==> config.mk <==
export PLATFORM = asap7
export DESIGN_NAME = uart_transceiver
export DESIGN_NICKNAME = d
export VERILOG_FILES = /design/src/rtl/uart_transceiver.sv
export SDC_FILE = /design/constraint.sdc
export NUM_CORES = 1
export LEC_CHECK = 0
export BUFFER_PORTS_ARGS = -buffer_cell BUFx3_ASAP7_75t_R
export CAP_MARGIN = 15
export CORE_MARGIN = 1.2
export CORE_UTILIZATION = 54
export CORNER = TC
export DETAILED_ROUTE_END_ITERATION = 6
export PLACE_DENSITY_LB_ADDON = 0.15
export SKIP_LAST_GASP = 1
export SLEW_MARGIN = 40
export SYNTH_ARGS = -nofsm -noshare
export SYNTH_HDL_FRONTEND = slang
export SYNTH_SLANG_ARGS = --single-unit
==> constraint.sdc <==
# times in ps, capacitances in fF
create_clock -name clk -period 260 [get_ports clk]
set_clock_uncertainty 15 [all_clocks]
set_input_delay 13 -clock clk [delete_from_list [all_inputs] [get_ports clk]]
set_output_delay 13 -clock clk [all_outputs]
set_load 1 [all_outputs]
==> src/rtl/uart_transceiver.sv <==
// Full-duplex UART: configurable width, divisor, parity and stop bits.
// Ports: clk/rst, tx_data_ready/tx_data -> tx, tx_busy, tx_data_sent;
// rx -> rx_data, rx_data_ready, rx_parity_err, rx_frame_err.
module uart_transceiver #(
  parameter int BITS         = 8,
  parameter int CLKS_PER_BIT = 16,
  parameter int PARITY       = 0,
  parameter int STOP_BITS    = 1
) (
  input  logic            clk,
  input  logic            rst,
  input  logic            tx_data_ready,
  input  logic [BITS-1:0] tx_data,
  output logic            tx,
  output logic            tx_busy,
  output logic            tx_data_sent,
  input  logic            rx,
  output logic [BITS-1:0] rx_data,
  output logic            rx_data_ready,
  output logic            rx_parity_err,
  output logic            rx_frame_err
);

  localparam int CW = $clog2(STOP_BITS*CLKS_PER_BIT+1);
  localparam int IW = $clog2(BITS+1);
  localparam logic [CW-1:0] BIT_END   = CW'(CLKS_PER_BIT-1);
  localparam logic [CW-1:0] HALF_END  = CW'(CLKS_PER_BIT/2-1);
  localparam logic [CW-1:0] STOP_LAST = CW'(STOP_BITS*CLKS_PER_BIT-1);
  localparam logic [CW-1:0] STOP_PRE  = CW'(STOP_BITS*CLKS_PER_BIT-2);
  localparam logic [IW-1:0] LAST_BIT  = IW'(BITS-1);
  localparam logic ODD     = (PARITY == 1);
  localparam logic HAS_PAR = (PARITY != 0);

  typedef enum logic [2:0] {
    S_IDLE, S_START, S_DATA, S_PAR, S_STOP
  } state_t;

  state_t          tx_st;
  logic [CW-1:0]   tx_cnt;
  logic [IW-1:0]   tx_idx;
  logic [BITS-1:0] tx_sh;
  logic            tx_par;

  always_ff @(posedge clk) begin
    if (rst) begin
      tx_st        <= S_IDLE;
      tx_cnt       <= '0;
      tx_idx       <= '0;
      tx_sh        <= '0;
      tx_par       <= 1'b0;
      tx           <= 1'b1;
      tx_busy      <= 1'b0;
      tx_data_sent <= 1'b0;
    end else begin
      tx_data_sent <= 1'b0;
      unique case (tx_st)
        S_IDLE: begin
          if (tx_data_ready) begin
            tx_st   <= S_START;
            tx_sh   <= tx_data;
            // odd parity bit is the inverse of the data XOR
            tx_par  <= ODD ^ (^tx_data);
            tx      <= 1'b0;
            tx_busy <= 1'b1;
            tx_cnt  <= '0;
          end
        end
        S_START: begin
          if (tx_cnt == BIT_END) begin
            tx_cnt <= '0;
            tx_idx <= '0;
            tx     <= tx_sh[0];
            tx_st  <= S_DATA;
          end else begin
            tx_cnt <= tx_cnt + CW'(1);
          end
        end
        S_DATA: begin
          if (tx_cnt == BIT_END) begin
            tx_cnt <= '0;
            if (tx_idx == LAST_BIT) begin
              tx    <= HAS_PAR ? tx_par : 1'b1;
              tx_st <= HAS_PAR ? S_PAR : S_STOP;
            end else begin
              tx_idx <= tx_idx + IW'(1);
              tx_sh  <= tx_sh >> 1;
              tx     <= tx_sh[1];
            end
          end else begin
            tx_cnt <= tx_cnt + CW'(1);
          end
        end
        S_PAR: begin
          if (tx_cnt == BIT_END) begin
            tx_cnt <= '0;
            tx     <= 1'b1;
            tx_st  <= S_STOP;
          end else begin
            tx_cnt <= tx_cnt + CW'(1);
          end
        end
        S_STOP: begin
          // registered pulse lands on the final stop cycle
          if (tx_cnt == STOP_PRE)
            tx_data_sent <= 1'b1;
          if (tx_cnt == STOP_LAST) begin
            tx_cnt  <= '0;
            tx_busy <= 1'b0;
            tx_st   <= S_IDLE;
          end else begin
            tx_cnt <= tx_cnt + CW'(1);
          end
        end
        default: tx_st <= S_IDLE;
      endcase
    end
  end

  logic            rx_s1;
  logic            rxs;
  state_t          rx_st;
  logic [CW-1:0]   rx_cnt;
  logic [IW-1:0]   rx_idx;
  logic [BITS-1:0] rx_sh;
  logic            rx_pbit;
  logic            wait_high;

  always_ff @(posedge clk) begin
    if (rst) begin
      rx_s1         <= 1'b1;
      rxs           <= 1'b1;
      rx_st         <= S_IDLE;
      rx_cnt        <= '0;
      rx_idx        <= '0;
      rx_sh         <= '0;
      rx_pbit       <= 1'b0;
      wait_high     <= 1'b0;
      rx_data       <= '0;
      rx_data_ready <= 1'b0;
      rx_parity_err <= 1'b0;
      rx_frame_err  <= 1'b0;
    end else begin
      rx_s1         <= rx;
      rxs           <= rx_s1;
      rx_data_ready <= 1'b0;
      unique case (rx_st)
        S_IDLE: begin
          // after a break, a line held low must not retrigger
          if (wait_high) begin
            if (rxs)
              wait_high <= 1'b0;
          end else if (!rxs) begin
            rx_st  <= S_START;
            rx_cnt <= '0;
          end
        end
        S_START: begin
          if (rx_cnt == HALF_END) begin
            rx_cnt <= '0;
            rx_idx <= '0;
            rx_st  <= rxs ? S_IDLE : S_DATA;
          end else begin
            rx_cnt <= rx_cnt + CW'(1);
          end
        end
        S_DATA: begin
          if (rx_cnt == BIT_END) begin
            rx_cnt <= '0;
            rx_sh  <= {rxs, rx_sh[BITS-1:1]};
            if (rx_idx == LAST_BIT)
              rx_st <= HAS_PAR ? S_PAR : S_STOP;
            else
              rx_idx <= rx_idx + IW'(1);
          end else begin
            rx_cnt <= rx_cnt + CW'(1);
          end
        end
        S_PAR: begin
          if (rx_cnt == BIT_END) begin
            rx_cnt  <= '0;
            rx_pbit <= rxs;
            rx_st   <= S_STOP;
          end else begin
            rx_cnt <= rx_cnt + CW'(1);
          end
        end
        S_STOP: begin
          if (rx_cnt == BIT_END) begin
            rx_cnt        <= '0;
            rx_st         <= S_IDLE;
            rx_data       <= rx_sh;
            rx_data_ready <= 1'b1;
            rx_parity_err <= HAS_PAR &
                             (rx_pbit ^ ODD ^ (^rx_sh));
            rx_frame_err  <= ~rxs;
            wait_high     <= ~rxs;
          end else begin
            rx_cnt <= rx_cnt + CW'(1);
          end
        end
        default: rx_st <= S_IDLE;
      endcase
    end
  end

endmodule

==> results of run 1 <==
power by group through the flow:
stage	Combinational, mW	Clock [mW]	Sequential [mW]
CTS	0.0556	0.115	0.263
floorplan	0.0369	0	0.274
global route	0.0593	0.121	0.264
finish	0.0564	0.113	0.263
global placement	0.0468	0	0.275
detailed placement	0.0473	0	0.275
synthesized netlist by cell type:
library cell / count / area, sq um
INVx1: 46 / 2.01
BUFx6f: 2 / 0.292
OA22x2: 1 / 0.146
AO32x1: 2 / 0.233
OR5x1: 4 / 0.467
AO21x1: 31 / 2.71
NAND2x2: 1 / 0.146
TIELOx1: 1 / 0.0437
DFFHQNx1: 56 / 16.3
OA33x2: 2 / 0.292
BUFx2: 14 / 1.02
OA211x2: 22 / 2.57
AND4x1: 15 / 1.53
AOI21x1: 10 / 1.17
AND3x1: 11 / 0.962
NAND2x1: 32 / 2.80
BUFx3: 7 / 0.612
AND5x1: 2 / 0.233
NOR2x1: 10 / 0.875
OR3x1: 13 / 1.14
AND2x2: 8 / 0.700
NOR3x2: 1 / 0.292
OR4x1: 9 / 0.919
OR2x2: 12 / 1.05
AOI211x1: 9 / 1.57
XNOR2x2: 1 / 0.160
AO22x1: 2 / 0.262
OA21x2: 5 / 0.510
AOI221x1: 1 / 0.204
AO221x1: 3 / 0.437
OAI21x1: 7 / 0.816
layer usage:
metal | wire (microns) | GRT usage [%] | part of all wire [%] | up-vias
M2 | 301 | 16.8 | 38 | 1796
M5 | 20 | 1.93 | 2.5 | 0
M6 | 0 | 0 | 0 | 0
M3 | 414 | 17.7 | 53 | 146
M1 | - | - | - | 1380
M4 | 50 | 1.77 | 6.4 | 25
M7 | 0 | 0 | 0 | -
cells in the final DEF (no fill, tap or decap), types with 4 or more instances in the layout:
cell type	netlist	final
AOI21x1	10	10
AO21x1	31	30
BUFx6f	2	4
AND3x1	11	10
AND4x1	15	14
INVx1	46	45
OR2x2	12	12
AOI211x1	9	9
NOR2x1	10	10
OAI21x1	7	7
BUFx2	14	41
DFFHQNx1	56	56
OR3x1	13	13
NAND2x1	32	31
AND2x2	8	7
OR4x1	9	9
OA21x2	5	5
BUFx3	7	72
OA211x2	22	22
flip-flops by register name, indices dropped and copies added, names as in the netlist, 4 cells and up:
name     flops
rx_data      8
rx_cnt       5
tx_idx       4
tx_sh        8
rx_idx       4
tx_cnt       5
rx_sh        8
how the worst max path moves through the flow:
| stage | slack (ps) | start | cells after the start | end |
|---|---|---|---|---|
| after CTS | -5 | rx_cnt[1] | 5 | rx_st[1] |
| after global placement | -5 | tx_cnt[4] | 5 | tx_sh[0] |
| final | -7 | rx_cnt[1] | 5 | rx_st[1] |
| after global routing | -10 | rx_cnt[1] | 5 | rx_st[1] |
| after detailed placement | -4 | rx_cnt[1] | 7 | rx_data[2] |
| after floorplan | -18 | rx_cnt[1] | 5 | rx_st[1] |
logic make-up (layout without fill, tap and decap cells):
| group | count (synthesis) | in the layout |
|---|---|---|
| AO/OA/AOI/OAI | 95 | 95 |
| XOR/XNOR | 1 | 1 |
| buffers and inverters | 69 | 166 |
| flip-flops | 56 | 56 |
| other | 1 | 1 |
| AND/OR/NAND/NOR | 118 | 119 |
cell type report:
| type | instances | area, sq um |
|---|---|---|
| clock buffer | 5 | 0.365 |
| fill | 416 | 22.8 |
| sequential | 56 | 16.3 |
| inverter | 46 | 2.03 |
| clock inverter | 3 | 0.467 |
| tap | 64 | 1.87 |
| tie | 1 | 0.0437 |
| timing repair buffer | 112 | 9.51 |
| multi-input combinational | 215 | 22.6 |
tightest hold or removal path, cell delays in order:
cell and delay, ps:
BUFx2 13, BUFx3 22, BUFx2 36, AOI21x1 13
per-stage QoR:
step / hold slack [ps] / instance area [sq um] / setup TNS [ps]
after floorplan: 8.12 / 42.8 / -92.0
after global placement: 24.1 / 48.9 / -43.4
after detailed placement: 24.1 / 48.9 / -53.0
after CTS: 0.571 / 53.0 / -10.4
after global routing: 0.288 / 53.2 / -149
final: 1.54 / 53.2 / -32.2
timing repair:
| action | 4_1_cts | 5_1_grt |
|---|---|---|
| pin swaps | 7 | 4 |
| endpoints found under the setup margin | 20 | 25 |
| setup buffers | 2 | 1 |
| gates resized for setup | 11 | 2 |
| endpoints found under the hold margin | 28 | 0 |
| hold buffers | 36 | 0 |
| gates cloned | 3 | 0 |
==> run metrics, run 1 <==
final hold vios 0; worst path arrival time 302 ps; CP Data Required Time 295 ps; violated checks setup timing; Clock Power Share 26.1%; max incr delay on CP 67 ps; vias in the first global route 3168; hold endpoint rx_cnt[3]; power share of the combinational group 13.0%; wire per inst 1.57 microns; CP max stage cell DFFHQNx1; Final Core Density 70.0%; reg2reg start rx_cnt[1]; Post-route DRC 0; sequential share of power 60.9%; gr ovfl total 0; CP most frequent cell OR3x1; family with the most delay on the worst path simple AND/OR/NAND/NOR gates; vias after detailed routing 3347; Initial Utilization 55.9%; DP HPWL 546 microns; Worst Tran Pin Value 70.5 ps; switching share of power 27.3%; Clock Pin Slew Worst Setup and Hold Paths 53 ps; FP Rows 32; Cells after DPL 452; clock tree sinks 56; largest family of logic cells by synthesized area simple AND/OR/NAND/NOR gates; Slew Limit Fails 0; DRT antenna net count 0; #FFs+latches synth 56; Seq/Total Area, Yosys 38.4%; drt first pass iters 3; # H-tree levels 2; Core Region 76.0 sq um; XOR/XNOR share of the synthesized area 0.377%; Post-Route WL 787 microns; Synth Instances 340; RR Endpoint rx_st[1]; Max-cap violations 0; non-filler cells, final 502; die area 127 sq um; global-route wire length before repair 1.35 mm; CP cell instances OR3x1, OR3x1, AO32x1, OR5x1, AOI21x1; WHS Path Cells 4; Synth Net Count 352; worst hold start rst; routability cong. 0.570; CTS tree done; worst vdd ir 0.00257 V; period utilisation layout 103%; status finished, violations left; Clock Root Buffer BUFx2; io pins 26; total power 0.432 mW; Area Growth Syn to Fin 25.2%; reg-to-reg slack, setup -7 ps; Die X 11.3 microns; Slew headroom 78.0%; Worst Setup Start Kind flip-flop; Clock Tree Buf Depth 2; share of cells above drive strength 1 41.1%; Netlist cell types 31; largest net degree at the start of global routing 19; post-synthesis simple-gate area fraction 26.1%; NetSw 0.118 mW; IO buf count 24; crit path buf inv count 0; HP Class in2reg; post-synthesis compound-gate area fraction 25.7%; Clock Latency Late Sink 64 ps; PwrDens 8130 nW/um^2; fin worst setup slack -6.84 ps; Internal 0.314 mW; GRT Resource Usage Total 7.95%; n_diodes 0; Num CTS Buffers 5; Yosys warning count 1; Fmax 3750 MHz; crit-path max FO 4; Syn Std Cell Area 42.5 sq um; RSZ-0062 raised after global routing true; Adder-Cell Fraction of Synth Area 0%; Mean Syn Cell Area 0.125 sq um; Final setup viols 15; DRT iter0 DRCs 97; WS Path Type reg2reg; DP Worst Slack -4.15 ps; Critical Path End Type flip-flop; Die H 11.3 microns; R2R depth 5; Tmin final 267 ps; leak pwr 54.5 nW; Final nets 449; Vias/cell 6.67
Power figures use the tool's default switching activity.
==> run 2: changes to the inputs <==
Settings changed: CORE_UTILIZATION 54 to 56, CTS_BUF_LIST set to BUFx8_ASAP7_75t_R.
==> run 2 against run 1 <==
The flow still finishes with violations (setup timing); wire length down 5.2%; sequential power about the same; worst hold slack worse by 0.83 ps; die area down 2.8%; critical path type unchanged; critical endpoint is now rx_data[2]; largest power group unchanged.
==> run metrics, run 2 (synthesis results as in run 1) <==
status finished, violations left; violated checks setup timing; DRT iter0 DRCs 132 (+36%); wire per inst 1.54 microns (-1.7%); crit-path max FO 9 (+5); IO buf count 24 (unchanged); period utilisation layout 101% (-1.5 points); leak pwr 54.2 nW (-0.55%); Worst Tran Pin Value 51.9 ps (-18.6 ps); fin worst setup slack -2.86 ps (+3.99 ps); io pins 26 (unchanged); Vias/cell 6.68 (+0.19%); HP Class in2reg; Internal 0.362 mW (+15%); die area 123 sq um (-2.8%); DRT antenna net count 0 (unchanged); Post-Route WL 746 microns (-5.2%); sequential share of power 54.9% (-6.0 points); Fmax 3800 MHz (+1.5%); DP HPWL 535 microns (-2.0%); most common library cell in the layout ignoring fill and taps BUFx3; Worst Setup Start Kind flip-flop; Setup TNS -14.1 ps (+18.0 ps); PwrDens 9220 nW/um^2 (+13%); vias after detailed routing 3233 (-3.4%); FP Rows 31 (-3.1%); Post-route DRC 0 (unchanged); Clock Root Buffer BUFx8; Die X 11.1 microns (-1.4%); RSZ-0062 raised after global routing true; most frequent cells in the layout BUFx3 (74), DFFHQNx1 (54), INVx1 (45); n_diodes 0 (unchanged); Area Growth Syn to Fin 23.3%; # H-tree levels 2 (unchanged); global-route wire length before repair 1.28 mm (-5.5%); Die H 11.1 microns (-1.4%); worst vdd ir 0.00315 V (+23%); power share of the combinational group 11.2% (-1.8 points); biggest regs rx_data: 8 flops, rx_sh: 8 flops, tx_sh: 8 flops; final hold vios 0 (unchanged); Slew headroom 83.8% (+5.8 points); Num CTS Buffers 5 (unchanged); Tmin final 263 ps (-3.99 ps); Clock Latency Late Sink 51 ps (-13 ps); WS Path Type reg2reg; Core Region 72.3 sq um (-4.9%); Clock Power Share 33.9% (+7.8 points); Layout fillers 387 (-7.0%); switching share of power 25.1% (-2.2 points); gr ovfl total 0 (unchanged); Initial Utilization 58.8% (+2.9 points); CP Data Required Time 291 ps (-4 ps); Clock Pin Slew Worst Setup and Hold Paths 21 ps (-32 ps); vias in the first global route 3016 (-4.8%); clock tree sinks 56 (unchanged); drt first pass iters 3 (unchanged); Final Core Density 72.4% (+2.5 points); Clock Tree Buf Depth 2 (unchanged); Max-cap violations 0 (unchanged); NetSw 0.121 mW (+2.9%); Final nets 433 (-3.6%); Final setup viols 8 (-7); Critical Path End Type flip-flop; GRT Resource Usage Total 7.63% (-0.32 points); worst path arrival time 294 ps (-8 ps); routability cong. 0.563 (-1.3%); share of cells above drive strength 1 39.1% (-2.0 points); Slew Limit Fails 0 (unchanged); largest net degree at the start of global routing 20 (+1); CTS tree done
[run 2: metal layers]
metal | wire length [microns] | global-route usage, %
M2 | 299 | 17.5
M3 | 374 | 15.3
M4 | 47 | 1.70
M5 | 24 | 2.37
M6 | 0 | 0
M7 | 0 | 0
[run 2: path summary, 6_finish.rpt]
| path | end | startpoint | cells after the start | slack, ps |
|---|---|---|---|---|
| max | rx_data[2] | rx_cnt[2] | 7 | -3 |
| min | rx_st[1] | rst | 4 | 0.7 |
| max reg2reg | rx_data[2] | rx_cnt[2] | 7 | -3 |
| min reg2reg | rxs | rx_s1 | 1 | 31 |
[run 2: area by class of cell]
class                   count  area (sq um)  share of cell area, %
multi-input cells         214          22.4                   42.8
flip-flops and latches     56          16.4                   31.2
inverters                  46          2.03                   3.87
clock inverters             3         0.321                  0.612
repair buffers             97          8.51                   16.3
clock buffers               5         0.875                   1.67
well taps                  62          1.81                   3.45
tie cells                   1        0.0437                 0.0835
[run 2: power groups by stage]
stage	clock, mW	combinational [mW]	sequential, mW
after floorplan	0	0.0369	0.274
after global placement	0	0.0476	0.275
after detailed placement	0	0.0479	0.276
after CTS	0.167	0.0535	0.265
after global routing	0.174	0.0567	0.265
final	0.164	0.0541	0.265
[run 2: what timing repair did]
item	4_1_cts	5_1_grt
pin swaps	1	7
gates resized for setup	3	4
hold buffers	16	0
setup endpoints to repair	19	22
gates cloned	1	0
setup buffers	4	3
hold endpoints to repair	15	0
[run 2: worst max-delay path: stages (launching register included)]
cell and delay (ps):
DFFHQNx1 59, BUFx3 27, NOR3x2 15, AND3x4 33
AND4x1 38, BUFx6f 26, NAND2x1 9, OA211x2 34
[run 2: metrics by stage]
stage	cells	worst slack [ps]	instance area (sq um)	power (mW)	hold WS, ps
after floorplan	340	-18.5	42.8	0.311	8.12
after global placement	452	-7.83	49.1	0.323	23.2
after detailed placement	452	-10.4	49.1	0.323	23.2
after CTS	481	-2.51	52.1	0.486	3.33
after global routing	484	-8.86	52.4	0.495	1.71
final	484	-2.86	52.4	0.483	0.707
==> run 3: changes to the inputs <==
Settings changed: MAX_ROUTING_LAYER set to M5, SLEW_MARGIN 40 to 5.
==> run 3 against run 2 <==
Die area did not move; flip-flop and latch count did not move; first-iteration DRC count shrank 60%; wire length up 1.6%; global-route usage increased by 2.1 points; critical endpoint is now rx_data[1]; highest routed layer unchanged; combinational power is 2% lower; setup slack got worse by 0.58 ps; sequential share of layout area shrank 0.069 points; the run still ends with setup timing unresolved; core utilization increased by 0.16 points.
==> run metrics, run 3 (synthesis results as in run 1) <==
CP Data Required Time 292 ps (about the same); switching share of power 25.6% (+0.47 points); drt first pass iters 4 (+1); largest net degree at the start of global routing 20 (unchanged); CTS tree done; GRT Resource Usage Total 9.69% (+2.1 points); Initial Utilization 58.8% (unchanged); PwrDens 9250 nW/um^2 (+0.33%); biggest regs rx_data: 8 flops, rx_sh: 8 flops, tx_sh: 8 flops; Fmax 3800 MHz (-0.22%); Clock Latency Late Sink 51 ps (about the same); most frequent cells in the layout BUFx3 (74), DFFHQNx1 (54), INVx1 (44); Internal 0.361 mW (about the same); DRT antenna net count 0 (unchanged); Post-Route WL 758 microns (+1.6%); Clock Pin Slew Worst Setup and Hold Paths 20 ps (about the same); Tmin final 263 ps (+0.579 ps); # H-tree levels 2 (unchanged); Min Hold Slack 1.25 ps (+0.542 ps); vias in the first global route 3012 (-0.13%); power share of the combinational group 10.9% (-0.3 points); final hold vios 0 (unchanged); Die X 11.1 microns (unchanged); Slew Limit Fails 0 (unchanged); sequential share of power 54.6% (-0.3 points); fin worst setup slack -3.43 ps (-0.579 ps); Final nets 431 (-0.46%); Core Region 72.3 sq um (unchanged); period utilisation layout 101% (+0.22 points); worst vdd ir 0.00427 V (+36%); WL M2 299 microns (unchanged); HP Class in2reg; WS Path Type reg2reg; clock tree sinks 56 (unchanged); worst path arrival time 295 ps (about the same); DRT iter0 DRCs 53 (-60%); die area 123 sq um (unchanged); crit-path max FO 5 (-4); WL M3 388 microns (+3.7%); routability cong. 0.608 (+8.1%); Die H 11.1 microns (unchanged); Cells after DPL 452 (unchanged); Final Core Density 72.6% (+0.16 points); Final setup viols 9 (+1); M4 Wirelength 47 microns (unchanged); DP HPWL 543 microns (+1.6%); Post-route DRC 0 (unchanged); Num CTS Buffers 5 (unchanged); most common library cell in the layout ignoring fill and taps BUFx3; global-route wire length before repair 1.26 mm (-1.6%); wire per inst 1.57 microns (+2.0%); Slew headroom 83.1% (-0.66 points); Worst Tran Pin Value 54.0 ps (+2.11 ps); IO buf count 24 (unchanged); NetSw 0.124 mW (+2.4%); n_diodes 0 (unchanged); share of cells above drive strength 1 39.5% (+0.42 points); Vias/cell 6.74 (+0.97%); Clock Root Buffer BUFx8; io pins 26 (unchanged); violated checks setup timing; non-filler cells, final 482 (-0.41%); leak pwr 54.2 nW (about the same); RSZ-0062 raised after global routing true; Critical Path End Type flip-flop; vias after detailed routing 3251 (+0.56%); FP Rows 31 (unchanged); Clock Tree Buf Depth 2 (unchanged); gr ovfl total 0 (unchanged); Max-cap violations 0 (unchanged); Area Growth Syn to Fin 23.5%; Clock Power Share 34.5% (+0.6 points); Worst Setup Start Kind flip-flop; status finished, violations left
==> run 3: what timing repair did <==
item,in CTS,in global routing
endpoints found under the setup margin,19,23
pin swaps,1,7
resized for setup,2,12
hold buffers,16,0
setup buffers,2,3
cloned,0,2
hold endpoints to repair,19,0
==> run 3: path summary, 6_finish.rpt <==
path         startpoint         end  slack, ps  cells past startpoint
min reg2reg       rx_s1         rxs         31                      1
max reg2reg   rx_cnt[0]  rx_data[1]         -3                      7
max           rx_cnt[0]  rx_data[1]         -3                      7
min                 rst         rxs          1                      4
==> run 3: routing by layer <==
| layer | part of all wire [%] | vias up | global-route usage, % |
|---|---|---|---|
| M1 | - | 1343 | - |
| M2 | 39 | 1766 | 17.2 |
| M3 | 51 | 123 | 15.2 |
| M4 | 6.2 | 19 | 1.60 |
| M5 | 3.0 | 0 | 1.96 |
| M6 | 0 | 0 | - |
| M7 | 0 | - | - |
==> run 3: layout make-up <==
cell class	count	area (sq um)
clock buffer	5	0.875
clock inverter	3	0.539
fill	375	19.8
inverter	46	2.04
multi-input combinational	214	22.5
sequential	56	16.4
tap	62	1.81
tie	1	0.0437
timing repair buffer	95	8.37
==> run 3: critical path: stages (launching register included) <==
cell and delay (ps):
DFFHQNx1 60, BUFx3 27, NOR3x2 15, AND3x4 32, AND4x2 43, BUFx6f 23, NAND2x1 8, OA211x2 35
==> run 3: power by group through the flow <==
stage | logic [mW] | clock network, mW | registers, mW
finish | 0.0530 | 0.168 | 0.265
global route | 0.0555 | 0.176 | 0.265
CTS | 0.0529 | 0.169 | 0.265
detailed placement | 0.0479 | 0 | 0.275
global placement | 0.0476 | 0 | 0.275
floorplan | 0.0369 | 0 | 0.274
==> run 3: stage by stage <==
stage          cell area [sq um]  setup TNS (ps)  power (mW)  setup slack (ps)
2_1_floorplan               42.8           -92.0       0.311             -18.5
6_report                    52.5           -16.6       0.486             -3.43
3_3_place_gp                49.1           -46.5       0.323             -8.01
4_1_cts                     51.9           -62.7       0.487             -8.76
3_5_place_dp                49.1           -74.8       0.323             -11.7
5_1_grt                     52.5           -57.6       0.496             -7.91
